### src/rtl/decode_issue_queue.sv
// Decode-to-dispatch issue queue: DEPTH-entry packet FIFO plus an output register with valid/ready.
// Optional macro DECODE_ISSUE_QUEUE_BYPASS_EN lets a packet skip the empty array straight into the output register.
module decode_issue_queue #(
  parameter int DEPTH            = 8,
  parameter int SKID             = 3,
  parameter int addressSize      = 64,
  parameter int immWidth         = 24,
  parameter int regWidth         = 5,
  parameter int opcodeWidth      = 6,
  parameter int XxoOpcodeWidth   = 10,
  parameter int formatIndexRange = 5
) (
  input  logic                          clock_i,
  input  logic                          reset_i,
  input  logic                          flush_i,
  input  logic                          enable_i,
  input  logic [immWidth-1:0]           imm_i,
  input  logic                          immEnable_i,
  input  logic [regWidth-1:0]           reg1_i,
  input  logic [regWidth-1:0]           reg2_i,
  input  logic [regWidth-1:0]           reg3_i,
  input  logic [1:0]                    reg1Use_i,
  input  logic [1:0]                    reg2Use_i,
  input  logic [1:0]                    reg3Use_i,
  input  logic                          reg1Enable_i,
  input  logic                          reg2Enable_i,
  input  logic                          reg3Enable_i,
  input  logic                          reg3IsImmediate_i,
  input  logic                          bit1_i,
  input  logic                          bit2_i,
  input  logic                          reg2ValOrZero_i,
  input  logic [addressSize-1:0]        instructionAddress_i,
  input  logic [opcodeWidth-1:0]        opcode_i,
  input  logic [XxoOpcodeWidth-1:0]     xOpcode_i,
  input  logic                          xOpcodeEnable_i,
  input  logic [2:0]                    functionalUnitCode_i,
  input  logic [formatIndexRange-1:0]   instructionFormat_i,
  output logic [immWidth-1:0]           imm_o,
  output logic                          immEnable_o,
  output logic [regWidth-1:0]           reg1_o,
  output logic [regWidth-1:0]           reg2_o,
  output logic [regWidth-1:0]           reg3_o,
  output logic [1:0]                    reg1Use_o,
  output logic [1:0]                    reg2Use_o,
  output logic [1:0]                    reg3Use_o,
  output logic                          reg1Enable_o,
  output logic                          reg2Enable_o,
  output logic                          reg3Enable_o,
  output logic                          reg3IsImmediate_o,
  output logic                          bit1_o,
  output logic                          bit2_o,
  output logic                          reg2ValOrZero_o,
  output logic [addressSize-1:0]        instructionAddress_o,
  output logic [opcodeWidth-1:0]        opcode_o,
  output logic [XxoOpcodeWidth-1:0]     xOpcode_o,
  output logic                          xOpcodeEnable_o,
  output logic [2:0]                    functionalUnitCode_o,
  output logic [formatIndexRange-1:0]   instructionFormat_o,
  output logic                          valid_o,
  input  logic                          ready_i,
  output logic                          stall_o,
  output logic [$clog2(DEPTH+1)-1:0]    count_o,
  output logic                          overflow_o
);
  localparam int PW    = $clog2(DEPTH);
  localparam int CW    = $clog2(DEPTH+1);
  localparam int PKT_W = immWidth + 1 + 3*regWidth + 6 + 7 + addressSize + opcodeWidth
                         + XxoOpcodeWidth + 1 + 3 + formatIndexRange;

  // Handshake: dispatch takes the packet on any edge where valid_o && ready_i; the
  // output register then reloads from the head (or bypass) in that same edge.
  logic [PKT_W-1:0] r_mem [DEPTH];
  logic [PKT_W-1:0] r_out_pkt;
  logic [PW-1:0]    r_head, r_tail;
  logic [CW-1:0]    r_count;
  logic             r_valid, r_stall, r_overflow;

  logic [PKT_W-1:0] w_in_pkt;
  logic             w_out_free, w_pop, w_accept, w_bypass, w_write;
  logic [CW-1:0]    w_count_next;

  assign w_in_pkt = {imm_i, immEnable_i, reg1_i, reg2_i, reg3_i, reg1Use_i, reg2Use_i, reg3Use_i,
                     reg1Enable_i, reg2Enable_i, reg3Enable_i, reg3IsImmediate_i, bit1_i, bit2_i,
                     reg2ValOrZero_i, instructionAddress_i, opcode_i, xOpcode_i, xOpcodeEnable_i,
                     functionalUnitCode_i, instructionFormat_i};

  assign {imm_o, immEnable_o, reg1_o, reg2_o, reg3_o, reg1Use_o, reg2Use_o, reg3Use_o,
          reg1Enable_o, reg2Enable_o, reg3Enable_o, reg3IsImmediate_o, bit1_o, bit2_o,
          reg2ValOrZero_o, instructionAddress_o, opcode_o, xOpcode_o, xOpcodeEnable_o,
          functionalUnitCode_o, instructionFormat_o} = r_out_pkt;

  assign w_out_free = !r_valid || ready_i;
  assign w_pop      = !reset_i && !flush_i && w_out_free && (r_count != '0);
  assign w_accept   = enable_i && ((r_count < CW'(DEPTH)) || w_pop);
`ifdef DECODE_ISSUE_QUEUE_BYPASS_EN
  // Empty array and free output register: the packet goes straight to dispatch.
  assign w_bypass   = !reset_i && !flush_i && enable_i && w_out_free && (r_count == '0);
`else
  assign w_bypass   = 1'b0;
`endif
  assign w_write      = !reset_i && !flush_i && w_accept && !w_bypass;
  assign w_count_next = r_count + CW'(w_write) - CW'(w_pop);

  always_ff @(posedge clock_i) begin
    if (w_write) r_mem[r_tail] <= w_in_pkt;
  end

  always_ff @(posedge clock_i) begin
    if (reset_i) begin
      r_head     <= '0;
      r_tail     <= '0;
      r_count    <= '0;
      r_valid    <= 1'b0;
      r_out_pkt  <= '0;
      r_stall    <= 1'b0;
      r_overflow <= 1'b0;
    end else if (flush_i) begin
      r_head  <= '0;
      r_tail  <= '0;
      r_count <= '0;
      r_valid <= 1'b0;
      r_stall <= 1'b0;
    end else begin
      if (w_write) r_tail <= r_tail + 1'b1;
      if (w_pop) begin
        r_head    <= r_head + 1'b1;
        r_out_pkt <= r_mem[r_head];
        r_valid   <= 1'b1;
      end else if (w_bypass) begin
        r_out_pkt <= w_in_pkt;
        r_valid   <= 1'b1;
      end else if (w_out_free) begin
        r_valid <= 1'b0;
      end
      r_count <= w_count_next;
      r_stall <= (w_count_next >= CW'(DEPTH - SKID));
      if (enable_i && !w_accept) r_overflow <= 1'b1;
    end
  end

  assign valid_o    = r_valid;
  assign stall_o    = r_stall;
  assign count_o    = r_count;
  assign overflow_o = r_overflow;
endmodule

### config.mk
export PLATFORM = ihp-sg13g2
export DESIGN_NAME = decode_issue_queue
export DESIGN_NICKNAME = d
export VERILOG_FILES = /design/src/rtl/decode_issue_queue.sv
export SDC_FILE = /design/constraint.sdc
export NUM_CORES = 1
export LEC_CHECK = 0
export BUFFER_PORTS_ARGS = -buffer_cell sg13g2_buf_4
export CORE_MARGIN = 30
export CORE_UTILIZATION = 30
export CTS_CLUSTER_DIAMETER = 120
export DETAILED_ROUTE_END_ITERATION = 10
export HOLD_SLACK_MARGIN = 0.05
export PLACE_DENSITY = 0.54
export SYNTH_ARGS = -nofsm -noshare
export SYNTH_HDL_FRONTEND = slang
export SYNTH_SLANG_ARGS = --single-unit
### constraint.sdc
create_clock -name clock_i -period 1.25 [get_ports clock_i]
set_input_delay 0 -clock clock_i [delete_from_list [all_inputs] [get_ports clock_i]]
set_output_delay 0 -clock clock_i [all_outputs]
set_load 0.05 [all_outputs]
==> run summary, run 1 <==
outcome: complete, but fails checks
violated checks: max-fanout violations, negative setup slack
most frequent cells in the layout: tiehi, dfrbpq_1, mux2_1, buf_16, buf_4
die height: 658.0 um
placed cells: 5540
peak fanout along the critical path: 4
Hold Slack: 0.1742 ns
clock sinks: 1291
worst skew pair latency: 0.45 ns
die area: 0.4330 mm^2
detailed placer's ending HPWL: 155500 um
WL Metal2: 107400 um
Arrival @ worst endpoint: 1.76 ns
Post-Place Worst Slack: -0.3508 ns
final worst path period need: 1.440 ns
placer congestion estimate: 0.5062
non-filler instance count after layout: 6185
Initial DRC Count: 951
hold path start: reg2_i[1]
post-DR wirelength/cell: 34.50 um
CTS root buf: buf_16
most common cell after layout, fill and taps aside: tiehi
Min-Delay Path Class: in2reg
Congestion Overflow GR: 0
Cells after Synth: 3801
Post-Syn Area: 0.1073 mm^2
die span in x: 658.0 um
number of antenna diodes: 0
GRT Overall Usage: 0.06259
Setup-failing EPs final: 1154
DRC viols: 0
Worst Setup Slack, final: -0.1898 ns
Fill cells: 20.29k
fin. max-slew vios: 0
fin crit share: 1.152
Seq cells post-synth: 1291
Metal3 WL post-DR: 105400 um
nets@finish: 6319
first-pass GRT wire length: 314300 um
Pwr per Cell Area: 711.1 mW/mm^2
number of global-route vias before repair: 39.33k
setup TNS: -84.95 ns
r2r startpoint: count_o[3]
layout cell share with drive strength beyond 1: 0.1811
largest net degree at the start of global routing: 17
initial antenna violation count: 3
Ys Warns: 1
FMAX: 694.5 MHz
number of I/O pins: 296
Starting Density: 0.3006
slew at the pin closest to its max-slew limit: 0.2251 ns
via count: 34.60k
combinational share of power: 0.058
max-fanout violation count: 1
Critical Path Start Type: register
Synth-to-Final Area Change: 36.21%
Crit. End Element: register
cell row count: 158
final hold viol count: 0
TritonCTS buffer count: 214
Max Clock Skew: 0.01772 ns
Netlist cell types: 33
CTS max path bufs: 4
Seq/Total Area, Yosys: 0.5895
RSZ-0062 raised after global routing: true
TritonCTS clock tree: built
max-cap violation count: 0
vias per cell: 5.594
Slew Limit Headroom: 0.9102
Worst IR Drop VDD: 13300 uV
clock network fraction of design power: 0.376
core footprint: 0.3569 mm^2
LEAKAGE: 14.57 uW
sw power: 16390 uW
internal power: 87510 uW
WP data required: 1.57 ns
Avg Inst Size Synth: 28.22 um^2
H-tree depth: 5
Initial DRT Pass Iterations: 4
drt total wl: 213400 um
TAP cells: 0
Final ANT Viol Nets: 0
Metal4 wire length: 556 um
# port buffers: 295
Sequential Power Share: 0.565
Sw Share: 0.1577
critical path type: reg2reg
CP Launch Point: count_o[3]
clk slew on worst S/H paths: 0.03 ns
==> critical path, stage by stage (launching register included) <==
cell,delay (ns)
dfrbpq_2,0.18
nand3b_1,0.06
nand3_1,0.12
buf_2,0.11
nor3_2,0.11
nor2b_2,0.19
buf_8,0.14
buf_16,0.09
buf_1,0.08
buf_8,0.08
mux2_1,0.14
==> state kept, by name, summed over array words and instances (netlist names) <==
| register | cells |
|---|---|
| stall_o | 1 |
| valid_o | 1 |
| r_head | 3 |
| r_tail | 3 |
| r_mem | 1136 |
| count_o | 4 |
| r_out_pkt | 142 |
| overflow_o | 1 |
==> final timing paths <==
path / to / slack (ns) / cells after the start
max: r_mem[2][116] / -0.19 / 10
min: r_mem[2][108] / 0.17 / 3
max reg2reg: r_mem[2][116] / -0.19 / 10
min reg2reg: r_mem[6][22] / 0.31 / 1
==> layout make-up <==
cell class	count	area [um^2]	area share
sequential	1291	63250	0.4329
multi-input combinational	2060	37590	0.2572
timing repair buffer	1308	25760	0.1763
clock buffer	223	10090	0.06907
tie	1291	9370	0.06412
clock inverter	6	36.29	0.0002483
inverter	6	32.66	0.0002235
==> repair_timing <==
action | in CTS | in global routing
setup buffers | 83 | 70
gates resized for setup | 336 | 164
hold endpoints to repair | 1147 | 13
setup endpoints to repair | 1066 | 1257
pin swaps | 31 | 11
cloned | 0 | 0
hold buffers | 284 | 4
==> metrics by stage <==
step	util	power [uW]	area [um^2]
2_1_floorplan	-	62630	116800
3_3_place_gp	0.3483	64400	124300
3_5_place_dp	0.3483	64420	124300
4_1_cts	0.4028	104400	143800
5_1_grt	0.4094	106700	146100
6_report	0.4094	103900	146100
==> cells by family after synthesis <==
| kind of cell | share of synthesized area |
|---|---|
| flip-flops | 0.5895 |
| other | 0.00006765 |
| multiplexers | 0.2930 |
| AND/OR/NAND/NOR | 0.01635 |
| XOR/XNOR | 0.0006765 |
| buffers and inverters | 0.06261 |
| AO/OA/AOI/OAI | 0.03775 |
==> metal layers <==
layer	GRT usage	part of all wire	up-vias
Metal1	-	-	18740
Metal2	0.1364	0.50	15730
Metal3	0.1153	0.49	125
Metal4	0	0.0026	6
Metal5	0	0.00020	-
==> power groups by stage <==
stage               combinational, uW  sequential [uW]  clock (uW)
floorplan                        3460            59200           0
global placement                 5240            59200           0
detailed placement               5240            59200           0
CTS                              6050            58700       39600
global route                     6680            58800       41200
finish                           6080            58700       39100
==> synthesized netlist by cell type (all sizes together) <==
cell type  number  area [um^2]
or4             1        14.52
nand2b          3        27.22
dfrbpq       1291        63240
mux2         1136        20610
o21ai         146         1325
a221oi          3        43.55
and2            1        9.072
a21o            1        12.70
mux4          284        10820
and3            2        25.40
nor2           10        79.83
nor3            6        68.95
nand3           5        45.36
tiehi           1        7.258
a22oi           1        10.85
nand4           2        21.77
nand3b          2        25.40
nand2           9        65.32
xnor2           3        43.55
or2             2        18.14
nor2b         144         1306
inv             6        32.66
nor4            3        32.66
and4            1        14.52
buf           443         6684
xor2            2        29.03
a21oi         293         2658
No activity file was read; power rests on OpenSTA's default activity.
==> run 2: changes to the inputs <==
ABC_AREA = 1   (was unset)
CTS_CLUSTER_SIZE = 8   (was unset)
PLACE_DENSITY = 0.53   (was 0.54)
TNS_END_PERCENT = 5   (was unset)
==> run 2 against run 1 <==
  * Sequential share of layout area decreased by 0.33 points
  * Final area up 0.76%
  * Die area is 1.9% higher
  * Clock power hardly changed
  * Clock skew rose by 0.011 ns
  * Critical path type unchanged
  * Maximum frequency increased by 1.8%
  * Synthesized cell count rose by 66%
  * Combinational power down 36%
  * Area after synthesis grew 2.1%
  * Register-to-register slack gained 0.03 ns
  * The flow still finishes with violations (max-fanout violations, negative setup slack)
  * Highest routed layer unchanged
  * Global-route usage increased by 0.95 points
  * Critical path depth up 7
==> run summary, run 2 <==
outcome: complete, but fails checks
violated checks: max-fanout violations, negative setup slack
max FFs per register: 1136 (unchanged)
reg2reg setup slack: -0.16 ns (+0.03 ns)
Seq/Total Area, Yosys: 0.5777 (-0.01184)
worst skew pair latency: 0.46 ns (about the same)
DRC viols: 0 (unchanged)
number of global-route vias before repair: 50.94k (+30%)
max-cap violation count: 0 (unchanged)
Fill cells: 22.05k (+8.7%)
Netlist cell types: 27 (-18%)
Worst IR Drop VDD: 41660 uV (+210%)
r2r startpoint: valid_o
clock sinks: 1291 (unchanged)
CP max stage delay: 0.18 ns (about the same)
worst path cell trace: inv_2 -> nor2_2 -> nor2_2 -> buf_1 -> buf_2 -> nand2_2 -> buf_8 -> buf_16 -> buf_8 -> nand2_2 -> nand2_2 -> nand3_1 -> buf_4 -> nand3_1 -> buf_1 -> buf_1 -> inv_1
most common cell after layout, fill and taps aside: tiehi
CP endpoint: count_o[1]
count leader, synth: nand2_1
most frequent cells in the layout: tiehi, dfrbpq_1, nand2_1, o21ai_1, nand3_1
cell row count: 159 (+0.63%)
Initial DRT Pass Iterations: 5 (+1)
drt total wl: 253200 um (+19%)
area leader, netlist: dfrbpq_1
Cells after Synth: 6296 (+66%)
max-fanout violation count: 1 (unchanged)
RSZ-0062 raised after global routing: true
H-tree depth: 5 (unchanged)
initial antenna violation count: 0 (-3)
Starting Density: 0.3017 (+0.001092)
Congestion Overflow GR: 0 (unchanged)
Metal4 wire length: 2980 um (+440%)
Max Clock Skew: 0.02856 ns (+0.01084 ns)
post-DR wirelength/cell: 28.62 um (-17%)
detailed placer's ending HPWL: 193200 um (+24%)
path depth of the worst reg2reg path: 17 (+7)
Avg Inst Size Synth: 17.39 um^2 (-38%)
Arrival @ worst endpoint: 1.76 ns (about the same)
peak fanout along the critical path: 4 (unchanged)
Slew Limit Headroom: 0.8836 (-0.02664)
Crit. End Element: register
placer congestion estimate: 0.4952 (-2.2%)
number of I/O pins: 296 (unchanged)
non-filler instance count after layout: 8847 (+43%)
layout cell share with drive strength beyond 1: 0.1616 (-0.01945)
TritonCTS clock tree: built
Pwr per Cell Area: 687.5 mW/mm^2 (-3.3%)
CTS root buf: buf_16
slew at the pin closest to its max-slew limit: 0.2919 ns (+0.06680 ns)
critical path type: reg2reg
die area: 0.4410 mm^2 (+1.9%)
clk slew on worst S/H paths: 0.02 ns (about the same)
Initial DRC Count: 1962 (+110%)
Synth top area share: 0.5777 (-0.01184)
final worst path period need: 1.414 ns (-0.02586 ns)
Reg with most FFs: r_mem
Setup-failing EPs final: 1022 (-11%)
GRT Overall Usage: 0.07208 (+0.009484)
number of antenna diodes: 0 (unchanged)
setup TNS: -45.59 ns (+39.36 ns)
TritonCTS buffer count: 214 (unchanged)
CP Launch Point: valid_o
Synth-to-Final Area Change: 34.49%
Synth top cells by count: nand2_1, dfrbpq_1, o21ai_1, nand3_1, nand2b_1
Final ANT Viol Nets: 0 (unchanged)
CP max stage cell: dfrbpq_2
core footprint: 0.3629 mm^2 (+1.7%)
LEAKAGE: 14.57 uW (about the same)
Final Util: 0.4057 (-0.003710)
Post-Syn Area: 0.1095 mm^2 (+2.1%)
placed cells: 8400 (+52%)
nets@finish: 8983 (+42%)
fin. max-slew vios: 0 (unchanged)
predominant post-synthesis flop cell: dfrbpq_1
WP data required: 1.60 ns (+0.03 ns)
Seq cells post-synth: 1291 (unchanged)
WL Metal2: 132800 um (+24%)
Post-Place Worst Slack: -0.8142 ns (-0.4633 ns)
Area contributors post-synth: dfrbpq_1, o21ai_1, nand2_1
die span in x: 664.1 um (+0.93%)
die height: 664.1 um (+0.93%)
final hold viol count: 0 (unchanged)
fin crit share: 1.131 (-0.02069)
vias per cell: 5.486 (-1.9%)
Critical Path Start Type: register
Ys Warns: 1 (unchanged)
FMAX: 707.2 MHz (+1.8%)
CTS max path bufs: 4 (unchanged)
# port buffers: 295 (unchanged)
Metal3 WL post-DR: 117400 um (+11%)
first-pass GRT wire length: 375200 um (+19%)
TAP cells: 0 (unchanged)
via count: 48.54k (+40%)
reg2reg end: count_o[1]
post-route total power: 101200 uW (-2.6%)
Worst Setup Slack, final: -0.1640 ns (+0.02586 ns)
Min-Delay Path Class: in2reg
largest net degree at the start of global routing: 17 (unchanged)
==> run 2: cell types whose count changed after synthesis, moves of 182 or more <==
cell and change:
a21oi_1 +187, mux2_1 -1136, nand3_1 +607, mux4_1 -284, nand2_1 +1307, o21ai_1 +923
nand2b_1 +496, nor2_1 +182
==> run 2: layout make-up <==
| cell class | instances | area, um^2 | area share |
|---|---|---|---|
| flip-flops and latches | 1291 | 63260 | 0.4296 |
| multi-input cells | 4311 | 36980 | 0.2512 |
| repair buffers | 1552 | 26480 | 0.1799 |
| clock buffers | 225 | 10140 | 0.06887 |
| tie cells | 1291 | 9370 | 0.06363 |
| inverters | 175 | 1002 | 0.006802 |
| clock inverters | 2 | 10.89 | 0.00007394 |
==> run 2: where the power goes <==
group,total (uW),switching (uW),internal (uW)
clock,39300,13200,26000
combinational,3890,2200,1700
sequential,58100,411,57700
==> run 2: timing repair <==
item                                    CTS  global route
setup buffers                            36            19
endpoints found under the hold margin  1161             0
resized for setup                       280           226
hold buffers                            171             0
pin swaps                                77            31
setup endpoints to repair              1275          1287
==> run 2: metal layers <==
| metal | GRT usage | up-vias | part of all wire |
|---|---|---|---|
| Metal1 | - | 25990 | - |
| Metal2 | 0.1665 | 22080 | 0.52 |
| Metal3 | 0.1248 | 463 | 0.46 |
| Metal4 | 0.0004515 | 5 | 0.012 |
| Metal5 | 0 | - | 0.00011 |
==> run 2: critical path: cells and delay by family (launching register included) <==
kind | cells | cell delay (ns)
buf+inv | 10 | 0.71
flops | 1 | 0.18
simple gates | 7 | 0.40
==> run 2: worst min path at each step <==
stage / startpoint / to / depth (start not counted)
floorplan: enable_i / overflow_o / 2
global placement: stall_o / stall_o / 1
detailed placement: stall_o / stall_o / 1
CTS: ready_i / r_tail[2] / 11
global route: ready_i / valid_o / 10
finish: ready_i / valid_o / 10
==> run 2: kinds of logic (layout without fill, tap and decap cells) <==
| group | Yosys count | after routing | share of synthesized area |
|---|---|---|---|
| other | 1 | 1291 | 0.00006629 |
| AND/OR/NAND/NOR | 2635 | 2635 | 0.1937 |
| XOR/XNOR | 1 | 1 | 0.0001326 |
| flip-flops | 1291 | 1291 | 0.5777 |
| AO/OA/AOI/OAI | 1675 | 1675 | 0.1421 |
| buffers and inverters | 693 | 1954 | 0.08635 |
==> run 2: metrics by stage <==
step	instance area (um^2)	hold slack, ns
finish	147200	0.2174
global route	147200	0.08108
CTS	145200	-0.04990
detailed placement	129400	0.2580
global placement	129300	0.2590
floorplan	118800	0.1387
==> run 3: changes to the inputs <==
CELL_PAD_IN_SITES_DETAIL_PLACEMENT = 1   (was unset)
CELL_PAD_IN_SITES_GLOBAL_PLACEMENT = 1   (was unset)
PLACE_DENSITY = 0.62   (was 0.53)
==> run 3 against run 2 <==
  * The run still ends with max-fanout violations, negative setup slack unresolved
  * Power shrank 0.15%
  * Combinational power increased by 4%
  * Die area unchanged
  * Maximum frequency fell by 8.0%
  * Clock power about the same
  * Global-route usage grew 0.49 points
  * First-iteration DRC count fell by 13%
  * Core utilization increased by 0.30 points
  * Critical endpoint is now r_out_pkt[33]
  * Critical path type unchanged
  * Sequential power about the same
==> run summary, run 3 (synthesis results as in run 2) <==
Worst IR Drop VDD: 34790 uV (-17%)
largest net degree at the start of global routing: 17 (unchanged)
outcome: complete, but fails checks
most common cell after layout, fill and taps aside: tiehi
H-tree depth: 5 (unchanged)
vias per cell: 5.543 (+1.0%)
worst skew pair latency: 0.47 ns (about the same)
TritonCTS clock tree: built
internal power: 84940 uW (-0.50%)
initial antenna violation count: 2 (+2)
Min-Delay Path Class: in2reg
LEAKAGE: 13.80 uW (-5.3%)
GRT Overall Usage: 0.07698 (+0.004903)
FMAX: 650.7 MHz (-8.0%)
DRC viols: 0 (unchanged)
Initial DRT Pass Iterations: 5 (unchanged)
sw power: 16120 uW (+1.8%)
Reg area: 0.06325 mm^2 (about the same)
Congestion Overflow GR: 0 (unchanged)
TritonCTS buffer count: 213 (-0.47%)
clock network fraction of design power: 0.386 (-0.002)
Slew Limit Headroom: 0.7825 (-0.1011)
number of I/O pins: 296 (unchanged)
combinational share of power: 0.040 (+0.002)
Worst Setup Slack, final: -0.2869 ns (-0.1229 ns)
Sw Share: 0.1595 (+0.003008)
Metal3 WL post-DR: 120900 um (+3.0%)
post-DR wirelength/cell: 30.54 um (+6.7%)
clk slew on worst S/H paths: 0.03 ns (about the same)
cell row count: 159 (unchanged)
WL Metal2: 148000 um (+11%)
final hold viol count: 0 (unchanged)
post-route total power: 101100 uW (-0.15%)
detailed placer's ending HPWL: 205400 um (+6.4%)
Top Layer Used: Metal5
fin. max-slew vios: 0 (unchanged)
max-cap violation count: 0 (unchanged)
violated checks: max-fanout violations, negative setup slack
Critical Path Start Type: register
Arrival @ worst endpoint: 1.88 ns (+0.12 ns)
Final ANT Viol Nets: 0 (unchanged)
layout cell share with drive strength beyond 1: 0.1690 (+0.007374)
drt total wl: 271400 um (+7.2%)
Pwr per Cell Area: 681.4 mW/mm^2 (-0.88%)
CTS max path bufs: 4 (unchanged)
via count: 49.27k (+1.5%)
die height: 664.1 um (unchanged)
clock sinks: 1291 (unchanged)
Reg with most FFs: r_mem
fin crit share: 1.229 (+0.09833)
number of global-route vias before repair: 53.34k (+4.7%)
final worst path period need: 1.537 ns (+0.1229 ns)
Setup-failing EPs final: 1133 (+11%)
WP data required: 1.59 ns (about the same)
TAP cells: 0 (unchanged)
Crit. End Element: register
# port buffers: 295 (unchanged)
first-pass GRT wire length: 401500 um (+7.0%)
max-fanout violation count: 2 (+1)
Metal4 wire length: 2552 um (-14%)
area of the multi-input gates: 0.03736 mm^2 (+1.0%)
Initial DRC Count: 1703 (-13%)
RSZ-0062 raised after global routing: true
critical path type: reg2reg
placer congestion estimate: 0.4932 (-0.40%)
most frequent cells in the layout: tiehi, nand2_1, dfrbpq_1, o21ai_1, nand3_1
Sequential Power Share: 0.574 (about the same)
Max Clock Skew: 0.03353 ns (+0.004971 ns)
slew at the pin closest to its max-slew limit: 0.5453 ns (+0.2534 ns)
peak fanout along the critical path: 7 (+3)
die area: 0.4410 mm^2 (unchanged)
CTS root buf: buf_16
nets@finish: 9025 (+0.47%)
Starting Density: 0.3017 (unchanged)
Synth-to-Final Area Change: 35.48%
Fill cells: 24.44k (+11%)
max FFs per register: 1136 (unchanged)
Final Util: 0.4087 (+0.002990)
die span in x: 664.1 um (unchanged)
core footprint: 0.3629 mm^2 (unchanged)
-- run 3: cell types whose count changed in the layout (fill, tap and decap cells not counted), sizes merged --
cell / before / now
dlygate4sd3: 170 / 183
inv: 177 / 178
dlygate4sd2: 1 / 0
buf: 1606 / 1633
antennanp: 0 / 1
-- run 3: worst max-delay path: stages (launching register included) --
cell and delay (ns):
dfrbpq_2 0.20, buf_8 0.10, nor2_2 0.05, buf_8 0.08, buf_2 0.08, buf_8 0.08
buf_16 0.08, buf_4 0.09, a221oi_1 0.17, nor2_1 0.08, o21ai_1 0.19, buf_2 0.15
a21oi_1 0.06
-- run 3: final cells by class --
class,instances,share of cell area
Clock buffer,221,0.06714
Tie cell,1291,0.06317
Sequential cell,1291,0.4264
Timing Repair Buffer,1595,0.1843
Antenna cell,1,0.00003670
Clock inverter,3,0.0001590
Inverter,175,0.006875
Multi-Input combinational cell,4311,0.2519
-- run 3: stage by stage --
stage / area [um^2] / hold WS, ns / worst slack, ns / setup TNS, ns / instances
after detailed placement: 129500 / 0.2600 / -0.6613 / -242.59 / 8391
after CTS: 145100 / 0.05872 / -0.2615 / -125.44 / 8814
after floorplan: 118800 / 0.1387 / 0.02515 / 0 / 7586
after global routing: 148300 / -0.004942 / -0.4207 / -297.41 / 8887
final: 148300 / 0.2207 / -0.2869 / -96.75 / 8888
after global placement: 129400 / 0.2614 / -0.6426 / -208.08 / 8381
-- run 3: power by group through the flow --
stage / logic (uW) / registers [uW] / clock network, uW
final: 4030 / 58100 / 39000
after global routing: 4550 / 58100 / 41100
after CTS: 3920 / 58100 / 39400
after detailed placement: 3570 / 58500 / 0
after global placement: 3510 / 58500 / 0
after floorplan: 2240 / 58400 / 0
-- run 3: repair_timing --
item                                     CTS  global route
pin swaps                                 79            68
gates resized for setup                  321           270
hold endpoints to repair                1178           162
hold buffers                             150            33
endpoints found under the setup margin  1260          1280
setup buffers                             52            43
-- run 3: worst paths after layout --
path                 from       endpoint  slack [ns]  cells after the start
max             r_head[0]  r_out_pkt[33]       -0.29                     12
min               flush_i      r_tail[0]        0.22                     10
max reg2reg     r_head[0]  r_out_pkt[33]       -0.29                     12
min reg2reg  r_mem[0][58]   r_mem[0][58]        0.28                      2
-- run 3: metal layers --
layer / track usage / vias to the layer above
Metal5: 0 / -
Metal4: 0.0003594 / 2
Metal3: 0.1281 / 353
Metal1: - / 26120
Metal2: 0.1843 / 22800
